File: src/rtl/b3_serial_sub_pkg.sv
// Shared definitions for the ternary arithmetic unit: digit codes, FSM states,
// and a helper for spotting the invalid digit encoding.
package b3_serial_sub_pkg;

  localparam logic [1:0] B3_ZERO = 2'b00;
  localparam logic [1:0] B3_ONE  = 2'b01;
  localparam logic [1:0] B3_TWO  = 2'b10;
  localparam logic [1:0] B3_INV  = 2'b11;

  typedef enum logic {
    ST_IDLE = 1'b0,
    ST_RUN  = 1'b1
  } state_t;

  function automatic logic b3_is_inv(input logic [1:0] dig);
    return dig == B3_INV;
  endfunction

endpackage

File: src/rtl/b3_serial_sub_digit_sub.sv
// Combinational single-digit ternary subtractor: d = x - y - bin (mod 3) with
// borrow-out; an invalid operand digit yields 0 and passes the borrow through.
module b3_digit_sub
  import b3_serial_sub_pkg::*;
(
  input  logic [1:0] x,
  input  logic [1:0] y,
  input  logic       bin,
  output logic [1:0] d,
  output logic       bout,
  output logic       inv
);

  logic signed [3:0] t;
  logic signed [3:0] t_wrap;

  always_comb begin
    t      = $signed({2'b00, x}) - $signed({2'b00, y}) - $signed({3'b000, bin});
    t_wrap = t + 4'sd3;
    inv    = b3_is_inv(x) || b3_is_inv(y);
    d      = B3_ZERO;
    bout   = 1'b0;
    if (inv) begin
      bout = bin;
    end else if (t < 0) begin
      d    = t_wrap[1:0];
      bout = 1'b1;
    end else begin
      d    = t[1:0];
    end
  end

endmodule

File: src/rtl/b3_serial_sub.sv
// Digit-serial base-3 subtractor X - Y, one digit per clock, LSD first, with a
// start/ready/done handshake; results are held until the next completion.
module b3_serial_sub
  import b3_serial_sub_pkg::*;
#(
  parameter int N = 4
) (
  input  logic           clock,
  input  logic           reset,
  input  logic           start,
  input  logic [2*N-1:0] x,
  input  logic [2*N-1:0] y,
  output logic           ready,
  output logic           done,
  output logic [2*N-1:0] d,
  output logic           bout,
  output logic           err
);

  localparam int CW = $clog2(N);
  localparam logic [CW-1:0] LAST = CW'(N - 1);

  state_t         state_q, state_d;
  logic [CW-1:0]  cnt_q, cnt_d;
  logic [2*N-1:0] xs_q, xs_d, ys_q, ys_d, res_q, res_d;
  logic           brw_q, brw_d, eacc_q, eacc_d;
  logic [2*N-1:0] d_q, d_d;
  logic           bout_q, bout_d, err_q, err_d, done_q, done_d;

  logic [1:0] dig;
  logic       dig_bout, dig_inv;

  b3_digit_sub u_digit (
    .x    (xs_q[1:0]),
    .y    (ys_q[1:0]),
    .bin  (brw_q),
    .d    (dig),
    .bout (dig_bout),
    .inv  (dig_inv)
  );

  always_comb begin
    state_d = state_q;
    cnt_d   = cnt_q;
    xs_d    = xs_q;
    ys_d    = ys_q;
    res_d   = res_q;
    brw_d   = brw_q;
    eacc_d  = eacc_q;
    d_d     = d_q;
    bout_d  = bout_q;
    err_d   = err_q;
    done_d  = 1'b0;
    unique case (state_q)
      ST_IDLE: begin
        if (start) begin
          xs_d    = x;
          ys_d    = y;
          brw_d   = 1'b0;
          cnt_d   = '0;
          eacc_d  = 1'b0;
          state_d = ST_RUN;
        end
      end
      ST_RUN: begin
        // Result fills from the top so digit 0 lands at the bottom after N shifts.
        xs_d   = {2'b00, xs_q[2*N-1:2]};
        ys_d   = {2'b00, ys_q[2*N-1:2]};
        res_d  = {dig, res_q[2*N-1:2]};
        brw_d  = dig_bout;
        eacc_d = eacc_q | dig_inv;
        cnt_d  = cnt_q + CW'(1);
        if (cnt_q == LAST) begin
          state_d = ST_IDLE;
          d_d     = {dig, res_q[2*N-1:2]};
          bout_d  = dig_bout;
          err_d   = eacc_q | dig_inv;
          done_d  = 1'b1;
        end
      end
      default: state_d = ST_IDLE;
    endcase
  end

  always_ff @(posedge clock) begin
    if (reset) begin
      state_q <= ST_IDLE;
      cnt_q   <= '0;
      brw_q   <= 1'b0;
      eacc_q  <= 1'b0;
      d_q     <= '0;
      bout_q  <= 1'b0;
      err_q   <= 1'b0;
      done_q  <= 1'b0;
    end else begin
      state_q <= state_d;
      cnt_q   <= cnt_d;
      brw_q   <= brw_d;
      eacc_q  <= eacc_d;
      d_q     <= d_d;
      bout_q  <= bout_d;
      err_q   <= err_d;
      done_q  <= done_d;
    end
  end

  // Operand and partial-result shift registers are pure data; no reset needed.
  always_ff @(posedge clock) begin
    xs_q  <= xs_d;
    ys_q  <= ys_d;
    res_q <= res_d;
  end

  assign ready = (state_q == ST_IDLE);
  assign done  = done_q;
  assign d     = d_q;
  assign bout  = bout_q;
  assign err   = err_q;

endmodule
File: config.mk
export PLATFORM = asap7
export DESIGN_NAME = b3_serial_sub
export DESIGN_NICKNAME = d
export VERILOG_FILES = /design/src/rtl/b3_serial_sub_pkg.sv /design/src/rtl/b3_serial_sub_digit_sub.sv /design/src/rtl/b3_serial_sub.sv
export SDC_FILE = /design/constraint.sdc
export NUM_CORES = 1
export LEC_CHECK = 0
export BUFFER_PORTS_ARGS = -buffer_cell BUFx4_ASAP7_75t_R
export CORE_AREA = 1 1 8.8 9
export CORNER = BC
export DETAILED_ROUTE_END_ITERATION = 10
export DIE_AREA = 0 0 9.8 10
export HOLD_SLACK_MARGIN = 3.0
export PLACE_DENSITY = 0.71
export SYNTH_ARGS = -nofsm -noshare
export SYNTH_HDL_FRONTEND = slang
export SYNTH_SLANG_ARGS = --single-unit
File: constraint.sdc
# times in ps, capacitances in fF
create_clock -name clock -period 613 [get_ports clock]
set_input_delay 122.6 -clock clock [delete_from_list [all_inputs] [get_ports clock]]
set_output_delay 122.6 -clock clock [all_outputs]
set_load 2 [all_outputs]
# Yosys cells after proc, flatten, opt, wreduce, memory -nomap -nowiden
# Cells that the tools add are included.
[classes]
add_sub_neg = 4
order_cmp = 1
eq_ne = 4
mux = 17
bitwise_logic = 2
n_reduce_logical = 3
[op_table]
columns = ["cell", "count"]
rows = [
  ["case mux 8 bit (2 select lines)", 2],
  ["two-way mux 8 bit", 2],
  ["== test 2 bit (second input constant)", 3],
  ["two-way mux 1 bit", 6],
  ["two-way mux 2 bit", 3],
  ["case mux 1 bit (2 select lines)", 3],
  ["adder 2 x 1 -> 2 bit (second input constant)", 2],
  ["< comparator 4 x 1 -> 1 bit (second input constant)", 1],
  ["case mux 2 bit (2 select lines)", 1],
  ["subtractor 3 x 2 -> 4 bit", 1],
  ["subtractor 2 x 2 -> 3 bit", 1],
  ["inequality test 2 bit (second input constant)", 1],
  ["AND reduction 2 bit", 1],
  ["OR reduction 2 bit", 1],
  ["logical OR 1 bit", 1],
  ["inverter 1 bit", 1],
  ["bitwise OR 1 bit", 1],
]
[word_totals]
reg_bits = 40
in_bits = 19
elab_cells = 42

# Logic depth before layout (Yosys ltp)
# Gate-level depths: netlist (run 1).
[logic_depth]
depth_word = 6
ltp_mapped = 10
ltp_nobuf = 9

# Modules after synthesis
# From an unflattened synthesis (run 1), not the netlist that was laid out.
[hier_totals]
cells_unflattened = 189
hier_area_um2 = 25.952
[modules_own_cells]
columns = ["module", "n_inst", "cells_each", "area_per_inst_um2"]
rows = [
  ["b3_serial_sub", 1, 158, 22.453],
  ["b3_digit_sub", 1, 31, 3.499],
]

# Worst setup path before layout (run 1)
# OpenSTA, ideal clock, no wires.
[synth_path]
path_kind = "in2reg"
startpoint = "in start"
endpoint = "reg xs_q[0]"
arrival_ps = 216.9
t_required_ps = 597.9
setup_slack_ps = 381.0
stages = 5
path_buffers = 2
path_cell_list = "BUFx2 -> BUFx2 -> NAND2x1 -> OA211x2 -> AOI21x1"
[synth_via]
elab_chain_cells = 1
[synth_rtl]
columns = ["item", "line", "rtl"]
rows = [
  ["start, declared", "b3_serial_sub.sv:10", "input logic start,"],
  ["inequality test 2 bit (no source line)", "-", ""],
  ["end signal, assigned", "b3_serial_sub.sv:109", "xs_q <= xs_d;"],
  ["end, declared", "b3_serial_sub.sv:25", "logic [2*N-1:0] xs_q, xs_d, ys_q, ys_d, res_q, res_d;"],
]
# No other way between the ends.
# A chain may end at the register's enable or synchronous reset.

# Final worst setup path (run 1)
[layout_path]
startpoint = "reg state_q"
endpoint = "out ready"
[layout_via]
elab_chain_cells = 1
[layout_rtl]
columns = ["item", "line", "rtl"]
rows = [
  ["start, declared", "b3_serial_sub.sv:23", "state_t state_q, state_d;"],
  ["start signal, assigned", "b3_serial_sub.sv:96", "state_q <= state_d;"],
  ["inverter 1 bit", "-", ""],
  ["end, declared", "b3_serial_sub.sv:13", "output logic ready,"],
]
# No other way between the ends.

==> impl_results.md, run 1 <==
- Final Critical Period: approximately 290 ps
- Clk pin slew, worst setup/hold paths: between 20 and 30 ps
- H-tree depth: 2
- Post-CTS Resized: 0
- Routed length per instance: 1.41 um
- Required time worst endpoint: ~490 ps
- Ys flop type: DFFHQNx1
- Syn Nets: about 200
- Clk sinks: 38
- 1st-pass router iterations: 3
- Crit Reg-Reg Startpoint: state_q$_SDFF_PP0_
- Status: complete, no violations
- Least-Margin Pin Slew: ~170 ps
- CP max FO: 29
- Residual DRC count: 0
- Fin nets: around 230
- Routed wire length: about 370 um
- Hold_buf cts: 0
- P_leak: around 17 nW
- Setup TNS Final: 0 ps
- Largest net degree at the start of global routing: 30
- Rel. slew slack: between 40 and 50%
- Gr usage total: a little under 5%
- Commonest non-fill, non-tap cell in the layout: DFFHQNx1
- Slowest Stage Delay on Critical Path: roughly 92 ps
- First-pass GRT wire length: 637 um
- FP Rows: 29
- Area leader, netlist: DFFHQNx1
- FF+latch count, synth: 38
- CP cell instances: BUFx4
- Hold path start: ys_q[5]$_DFFE_PP_
- Detailed-route via count: approximately 1500
- Synth Instances: around 180
- Starting DRT DRC Count: 67
- Routability Congestion: 0.502
- CTS max path bufs: 2
- Fmax: between 3000 and 4000 MHz
- Antenna Cells: 0
- Vias in the first global route: roughly 1500
- Initial core utilization: roughly 42%
- Total power: roughly 0.22 mW
- Hold Fails Final Rpt: 0
- Worst Path Arrival: approximately 170 ps
- CTS tree: done
- Ratio of cells with drive above 1 in the final layout: 37.9%
- RSZ-0062 raised after global routing: false
- Worst R2R Setup Slack: around 340 ps
- Peak VDD IR: ~1300 uV
- Final setup violation count: 0
- Num ports: 31
- Worst hold path class: flop to flop
- Synth-to-layout area growth: 16.6%
- Slowest stage cell, crit path: DFFHQNx1
- Main area contributors after synthesis: DFFHQNx1 (44%), OA211x2 (8.4%), AOI21x1 (7.9%)
- HPWL Detailed: between 200 and 300 um
- CORE AREA: 60.5 um^2
- Die W: between 9 and 10 um
- CP startpoint: state_q$_SDFF_PP0_
- CP bufs+invs: 1
- Syn. warnings: 1
- Max Clock Skew: ~3.6 ps
- Max Slew Vio Count: 0
- Synthesized cell area: about 25 um^2
- Crit. End Element: primary output
- Top cell type's share of synthesized area: between 40% and 50%
- CTS root buffer: BUFx2
- Syn_area_per_cell: roughly 0.14 um^2
- Async S/R FF share, synth: 0%
- Post-DR vias/cell: roughly 5.9
- Area of the multi-input gates: approximately 12 um^2
- Type of the worst setup path: flop to primary output
- Register Area: approximately 11 um^2
- Die H: ~10 um
- Max-capacitance violation count: 0
- Gr ovfl total: 0
- # Post-CTS Setup Buffers: 0
- Most frequent cells in the layout: DFFHQNx1 (38), BUFx4 (30), NAND2x1 (20), INVx1 (18), OA211x2 (18)
- CP startpoint kind: flop
- Filler cells: 310
- Num CTS Buffers: 5
- Final cycle utilization of the critical path: a little under half
- Clock Latency Late Sink: approximately 38 ps
- ANT nets after route: 0
- Crit-path leading delay family: flip-flops
- Pwr dens: around 7500 nW/um^2
- # port buffers: 30
- Seq/Total Area, Yosys: between 40% and 50%
- Die ar.: 98.0 um^2
- Synth cell types: 29
[layout make-up]
| cell class | count | area share, % |
|---|---|---|
| sequential | 38 | 37.8 |
| tap | 58 | 5.77 |
| clock inverter | 1 | 0.249 |
| multi-input combinational | 109 | 40.4 |
| timing repair buffer | 30 | 10.4 |
| inverter | 22 | 3.68 |
| clock buffer | 6 | 1.64 |
[power by group]
part	internal (mW)	leakage [nW]	switching, mW
clock network	0.0159	0.353	0.0307
logic	0.0284	10.9	0.0237
registers	0.109	5.95	0.0128
[flip-flops by register name, summed over array words and instances (netlist names)]
name / cells
d: 8
done: 1
cnt_q: 2
brw_q: 1
xs_q: 8
ys_q: 8
state_q: 1
bout: 1
err: 1
res_q: 6
eacc_q: 1
[metrics by stage]
step / hold WS (ps) / instances / setup WS (ps) / utilization [%] / instance area (um^2)
floorplan: 33.7 / 181 / 381 / - / 25.1
global placement: 34.7 / 257 / 345 / 47.6 / 28.8
detailed placement: 34.6 / 257 / 342 / 47.6 / 28.8
CTS: 33.4 / 264 / 318 / 48.5 / 29.3
global route: 34.8 / 264 / 311 / 48.5 / 29.3
finish: 33.2 / 264 / 320 / 48.5 / 29.3
[cell families after synthesis]
kind of cell    share of synthesized area (%)
compound gates                           27.4
xor+xnor                                 2.73
fa+ha+maj                                1.33
buf+inv                                  8.76
flops                                    44.1
simple gates                             15.7
[synthesized netlist by cell type, types with 3 or more instances]
cell type and count:
BUFx6f 3, AOI21x1 17, NOR2x1 3, INVx1 18, AND2x2 9, OAI22x1 7
OA21x2 6, OR3x1 5, XNOR2x1 3, OA211x2 18, NAND2x1 20, AO21x1 5
DFFHQNx1 38, BUFx2 7, AND3x1 4
[worst paths after layout]
kind,endpoint,cells past startpoint
worst max register to register,cnt_q[1]$_SDFFE_PP0P_,4
worst min-delay path,ys_q[3]$_DFFE_PP_,1
worst max-delay path,ready,1
worst min register to register,ys_q[3]$_DFFE_PP_,1
[layer usage]
metal / wire length, um / global-route usage (%) / vias to the layer above
M1: - / - / 654
M2: 169 / 11.5 / 816
M3: 161 / 8.93 / 63
M4: 34 / 2.59 / 14
M5: 6 / 1.27 / 0
M6: 0 / 0 / 0
M7: 0 / 0 / -
(Power assumes the default switching activity.)
==> run 2: changes to the inputs <==
--- a/config.mk
+++ b/config.mk
@@ -5,13 +5,14 @@
 export SDC_FILE = /design/constraint.sdc
 export NUM_CORES = 1
 export LEC_CHECK = 0
+export ABC_AREA = 1
 export BUFFER_PORTS_ARGS = -buffer_cell BUFx4_ASAP7_75t_R
-export CORE_AREA = 1 1 8.8 9
+export CORE_AREA = 1 1 8.7 8.9
 export CORNER = BC
 export DETAILED_ROUTE_END_ITERATION = 10
-export DIE_AREA = 0 0 9.8 10
+export DIE_AREA = 0 0 9.7 9.9
 export HOLD_SLACK_MARGIN = 3.0
-export PLACE_DENSITY = 0.71
+export PLACE_DENSITY = 0.74
 export SYNTH_ARGS = -nofsm -noshare
 export SYNTH_HDL_FRONTEND = slang
 export SYNTH_SLANG_ARGS = --single-unit
==> constraint.sdc (replaced) <==
# times in ps, capacitances in fF
create_clock -name clock -period 260 [get_ports clock]
set_input_delay 52 -clock clock [delete_from_list [all_inputs] [get_ports clock]]
set_output_delay 52 -clock clock [all_outputs]
set_load 2 [all_outputs]
==> impl_results.md, run 2 <==
- Status: complete, no violations
- DP Cell Count: 260
- P_leak: approximately 17 nW
- Synth Instances: 180
- Seq pwr share: between 50 and 60%
- First-pass GRT wire length: around 630 um
- CP startpoint kind: flop
- RSZ-0062 raised after global routing: false
- Final Critical Period: just under 200 ps
- FF+latch count, synth: 38
- Ratio of cells with drive above 1 in the final layout: between 30% and 40%
- Worst R2R Setup Slack: 62 ps
- Largest net degree at the start of global routing: 23
- Routed length per instance: approximately 1.4 um
- Total power: between 0.5 and 0.6 mW
- Async S/R FF share, synth: 0%
- CP bufs+invs: 2
- Hold Fails Final Rpt: 0
- Die W: ~9.7 um
- Num ports: 31
- Synth-to-layout area growth: 19.3%
- Gr ovfl total: 0
- Ys flop type: DFFHQNx1
- Worst hold path class: primary input to flop
- H-tree depth: 2
- Slowest Stage Delay on Critical Path: 54 ps
- Gr usage total: 4.98%
- Clk pin slew, worst setup/hold paths: approximately 29 ps
- # Post-CTS Setup Buffers: 0
- Crit Reg-Reg Startpoint: ys_q[0]$_DFFE_PP_
- Count leader, synth: INVx1
- Post-CTS Resized: 0
- Slowest stage cell, crit path: DFFHQNx1
- Post-DR vias/cell: between 5 and 6
- HPWL Detailed: 275 um
- Initial core utilization: 42.5%
- Routability Congestion: approximately 0.5
- Die ar.: slightly below 100 um^2
- Max Clock Skew: about 3.9 ps
- Crit-path leading delay family: flip-flops
- Commonest non-fill, non-tap cell in the layout: INVx1
- Vias in the first global route: approximately 1500
- Required time worst endpoint: a little under 300 ps
- CP cell instances: INVx1, NAND2x1, FAx1, INVx1, MAJx2, AOI21x1, NAND2x1, AOI21x1
- Final non-filler cell total: between 200 and 300
- Hold_buf cts: 0
- Fin nets: about 230
- Int Pwr: between 0.3 and 0.4 mW
- Final setup violation count: 0
- Type of the worst setup path: flop to flop
- Top cell type's share of synthesized area: between 40% and 50%
- Combinational share of power: a little under a quarter
- Final cycle utilization of the critical path: about three quarters
- Max-capacitance violation count: 0
- Antenna Cells: 0
- P_sw: 0.167 mW
- CP max FO: 5
- Fmax: ~5000 MHz
- # port buffers: 30
- Max Slew Vio Count: 0
- ANT nets after route: 0
- CTS tree: done
- Cell count along the critical path: 8
- Die H: around 9.9 um
- Least-Margin Pin Slew: approximately 80 ps
- Clock network fraction of total power: between 20% and 30%
- Detailed-route via count: 1550
- Seq/Total Area, Yosys: 45.0%
- Final core utilization: about half
- Residual DRC count: 0
- FP Rows: 28
- Syn Nets: 200
- Synthesized cell area: between 20 and 25 um^2
- Synth cell types: 28
- Setup TNS Final: 0 ps
- Synth cell count leaders: INVx1 (42), DFFHQNx1 (38), NOR2x1 (19)
- Clk sinks: 38
- Worst Path Arrival: ~230 ps
- Clock Latency Late Sink: 39 ps
- Rel. slew slack: 74.6%
- Fin Hold WS: between 20 and 25 ps
- Num CTS Buffers: 5
- 1st-pass router iterations: 4
- Main area contributors after synthesis: DFFHQNx1 (45%), INVx1 (7.5%), AO221x1 (7.1%)
- Reg2reg end: d[7]$_SDFFE_PP0P_
- CTS root buffer: BUFx2
- Area leader, netlist: DFFHQNx1
- Starting DRT DRC Count: 37
- Routed wire length: 369 um
- CP startpoint: ys_q[0]$_DFFE_PP_
- CORE AREA: around 58 um^2
- Crit. End Element: flop
- CTS max path bufs: 2
- Syn_area_per_cell: between 0.1 and 0.15 um^2
- CP endpoint: d[7]$_SDFFE_PP0P_
- R2R depth: 8
- Syn. warnings: 1
- Peak VDD IR: approximately 3800 uV
- Most frequent cells in the layout: INVx1 (42), DFFHQNx1 (38), BUFx4 (30), NOR2x1 (19), AO221x1 (12)
- Net Sw Frac: a little under a third
- Pwr dens: about 19000 nW/um^2
-- run 2: kinds of logic (layout without fill, tap and decap cells) --
kind of cell	after synthesis	after routing	synth area share [%]
compound gates	46	46	23.8
fa+ha+maj	2	2	1.36
xor+xnor	4	4	2.72
buf+inv	51	83	11.8
simple gates	39	39	15.3
flops	38	38	45.0
-- run 2: final cells by class --
| class | count | area (um^2) |
|---|---|---|
| clock buffer | 7 | 0.671 |
| clock inverter | 1 | 0.102 |
| fill | 296 | 28.6 |
| inverter | 44 | 2.04 |
| multi-input combinational | 91 | 10.7 |
| sequential | 38 | 11.1 |
| tap | 56 | 1.63 |
| timing repair buffer | 31 | 3.21 |
-- run 2: worst min path at each step --
stage,start,endpoint,depth (start not counted)
2_1_floorplan,res_q[2]$_DFFE_PP_,d[0]$_SDFFE_PP0P_,2
3_3_place_gp,res_q[3]$_DFFE_PP_,d[1]$_SDFFE_PP0P_,2
3_5_place_dp,xs_q[6]$_SDFFCE_PP0P_,xs_q[6]$_SDFFCE_PP0P_,2
4_1_cts,reset,brw_q$_SDFFE_PP0P_,2
5_1_grt,reset,brw_q$_SDFFE_PP0P_,2
6_report,reset,brw_q$_SDFFE_PP0P_,2
-- run 2: metrics by stage --
stage / instance area, um^2 / setup WS, ps
final: 29.4 / 61.6
after global routing: 29.4 / 50.6
after CTS: 29.4 / 60.4
after detailed placement: 28.6 / 63.0
after global placement: 28.6 / 64.7
after floorplan: 24.6 / 70.8
-- run 2: power by group through the flow --
| stage | Sequential (mW) | Combinational (mW) | Clock (mW) |
|---|---|---|---|
| after detailed placement | 0.288 | 0.127 | 0 |
| after global placement | 0.288 | 0.126 | 0 |
| after global routing | 0.281 | 0.134 | 0.146 |
| after CTS | 0.280 | 0.128 | 0.139 |
| after floorplan | 0.284 | 0.116 | 0 |
| final | 0.279 | 0.127 | 0.138 |
-- run 2: per-layer routing --
metal	GRT usage [%]	part of all wire [%]	vias up	wire [um]
M1	-	-	633	-
M5	2.07	4.1	0	15
M7	0	0	-	0
M2	11.0	41	818	150
M6	0	0	0	0
M4	2.52	9.5	19	35
M3	8.88	45	80	167
==> run 3: changes to the inputs <==
--- a/config.mk
+++ b/config.mk
@@ -5,12 +5,12 @@
 export SDC_FILE = /design/constraint.sdc
 export NUM_CORES = 1
 export LEC_CHECK = 0
-export ABC_AREA = 1
+export ABC_AREA = 0
 export BUFFER_PORTS_ARGS = -buffer_cell BUFx4_ASAP7_75t_R
-export CORE_AREA = 1 1 8.7 8.9
+export CORE_AREA = 1 1 8.8 9
 export CORNER = BC
 export DETAILED_ROUTE_END_ITERATION = 10
-export DIE_AREA = 0 0 9.7 9.9
+export DIE_AREA = 0 0 9.8 10
 export HOLD_SLACK_MARGIN = 3.0
 export PLACE_DENSITY = 0.74
 export SYNTH_ARGS = -nofsm -noshare
==> constraint.sdc (replaced) <==
# times in ps, capacitances in fF
create_clock -name clock -period 165 [get_ports clock]
set_input_delay 33 -clock clock [delete_from_list [all_inputs] [get_ports clock]]
set_output_delay 33 -clock clock [all_outputs]
set_load 2 [all_outputs]
==> impl_results.md, run 3 (synthesis results as in run 1) <==
- Gr usage total: under 10%
- Peak VDD IR: ~5800 uV
- CP cell instances: INVx2, NAND2x1, FAx1, BUFx3, BUFx6f, MAJx2, XNOR2x2, AND3x1, AO21x1
- ANT nets after route: 0
- Max Slew Vio Count: 0
- Max Clock Skew: ~3.2 ps
- CP startpoint: ys_q[0]$_DFFE_PP_
- Final setup violation count: 6
- M4 wirelength from detailed routing: ~30 um
- Net Sw Frac: about 28%
- Clock network fraction of total power: 24.2%
- Least-Margin Pin Slew: 73.0 ps
- Cell count along the critical path: 9
- Post-DR vias/cell: 5.80
- Synth-to-layout area growth: 24.2%
- Seq pwr share: between 40 and 50%
- M3 wire length: between 150 and 200 um
- Fin nets: ~240
- # port buffers: 30
- CTS root buffer: BUFx2
- Slowest Stage Delay on Critical Path: 45 ps
- Starting DRT DRC Count: 22
- Final core utilization: 51.6%
- CP max FO: 3
- H-tree depth: 2
- Ratio of cells with drive above 1 in the final layout: 43.8%
- CTS tree: done
- CP endpoint: res_q[7]$_DFFE_PP_
- First-pass GRT wire length: around 680 um
- Residual DRC count: 0
- Commonest non-fill, non-tap cell in the layout: DFFHQNx1
- Pwr dens: about 29000 nW/um^2
- Required time worst endpoint: 195 ps
- Int Pwr: 0.641 mW
- Worst hold path class: primary input to flop
- Die H: 10 um
- Clk pin slew, worst setup/hold paths: between 20 and 30 ps
- Routability Congestion: ~0.5
- Die W: around 10 um
- Type of the worst setup path: flop to flop
- Num CTS Buffers: 5
- P_sw: about 0.25 mW
- Filler cells: just over 300
- Crit. End Element: flop
- Routed length per instance: approximately 1.4 um
- Worst R2R Setup Slack: -30 ps
- Largest net degree at the start of global routing: 27
- Vias in the first global route: about 1600
- RSZ-0062 raised after global routing: true
- Hold_buf cts: 0
- Reg2reg end: res_q[7]$_DFFE_PP_
- Num ports: 31
- Status: complete, but fails checks
- HPWL Detailed: ~290 um
- Initial core utilization: about two fifths
- Failing checks: setup timing
- Clock Latency Late Sink: roughly 38 ps
- Crit Reg-Reg Startpoint: ys_q[0]$_DFFE_PP_
- Hold Fails Final Rpt: 0
- Fmax: roughly 5100 MHz
- Clk sinks: 38
- P_leak: between 15 and 20 nW
- DP Cell Count: about 270
- FP Rows: 29
- Worst Path Arrival: approximately 230 ps
- Routed wire length: between 300 and 400 um
- Max-capacitance violation count: 0
- PnR worst setup slack: -30.1 ps
- Combinational share of power: between 20% and 30%
- CP startpoint kind: flop
- Rel. slew slack: 77.2%
- Gr ovfl total: 0
- Crit-path leading delay family: flip-flops
- Routed length on M2: roughly 170 um
- CP bufs+invs: 3
- Final cycle utilization of the critical path: 118%
- 1st-pass router iterations: 3
- Slowest stage cell, crit path: DFFHQNx1
- Final Critical Period: ~200 ps
- R2R depth: 9
- CORE AREA: ~60 um^2
- CTS max path bufs: 2
- Die ar.: ~98 um^2
- Final non-filler cell total: about 280
- Most frequent cells in the layout: DFFHQNx1 (38), BUFx4 (30), NAND2x1 (20), OA211x2 (18)
- Total power: approximately 0.9 mW
- Antenna Cells: 0
- Detailed-route via count: roughly 1600
-- run 3: changes by cell type in the layout (fill, tap and decap cells not counted), sizes merged, moves of 11 or more --
cell | before | now
AOI21 | 6 | 17
NOR2 | 20 | 3
AO221 | 12 | 0
OA211 | 2 | 18
BUF | 38 | 55
INV | 45 | 22
NAND2 | 9 | 20
AO22 | 12 | 1
-- run 3: cell type report --
| class | count | area [um^2] | share of cell area, % |
|---|---|---|---|
| Sequential cell | 38 | 11.1 | 35.5 |
| Inverter | 22 | 1.09 | 3.50 |
| Clock buffer | 8 | 0.787 | 2.52 |
| Tap cell | 58 | 1.69 | 5.42 |
| Multi-Input combinational cell | 109 | 11.8 | 37.9 |
| Timing Repair Buffer | 47 | 4.72 | 15.1 |
-- run 3: worst min path at each step --
stage	from	to	slack, ps	cells after the start
finish	reset	cnt_q[0]$_SDFFE_PP0P_	8	2
floorplan	res_q[2]$_DFFE_PP_	d[0]$_SDFFE_PP0P_	34	1
global placement	ys_q[5]$_DFFE_PP_	ys_q[3]$_DFFE_PP_	35	1
global route	reset	cnt_q[0]$_SDFFE_PP0P_	7	2
CTS	reset	cnt_q[0]$_SDFFE_PP0P_	8	2
detailed placement	res_q[3]$_DFFE_PP_	d[1]$_SDFFE_PP0P_	34	1
-- run 3: repair_timing --
| action | CTS | global route |
|---|---|---|
| gates resized for setup | 3 | 0 |
| pin swaps | 5 | 0 |
| endpoints found under the setup margin | 7 | 7 |
| setup buffers | 1 | 0 |
| endpoints found under the hold margin | 0 | 0 |
-- run 3: power groups by stage --
stage / registers [mW] / logic, mW / clock network [mW]
floorplan: 0.449 / 0.187 / 0
global placement: 0.449 / 0.238 / 0
detailed placement: 0.449 / 0.240 / 0
CTS: 0.435 / 0.242 / 0.219
global route: 0.438 / 0.252 / 0.227
finish: 0.435 / 0.242 / 0.216
-- run 3: metal layers --
layer  vias up  global-route usage [%]  share of wire [%]
M1         691                       -                  -
M2         866                    11.5                 44
M3          64                    9.90                 45
M4          14                    2.38                7.9
M5           0                    1.66                2.6
M6           0                       0                  0
M7           -                       0                  0
-- run 3: stage by stage --
step                TNS [ps]  hold slack, ps  cell area (um^2)  setup WS (ps)
floorplan               -154            33.7              25.1          -50.0
global placement        -129            34.6              30.3          -31.7
detailed placement      -145            34.3              30.3          -34.7
CTS                     -132            7.58              31.2          -30.6
global route            -181            7.42              31.2          -37.2
finish                  -131            8.36              31.2          -30.1
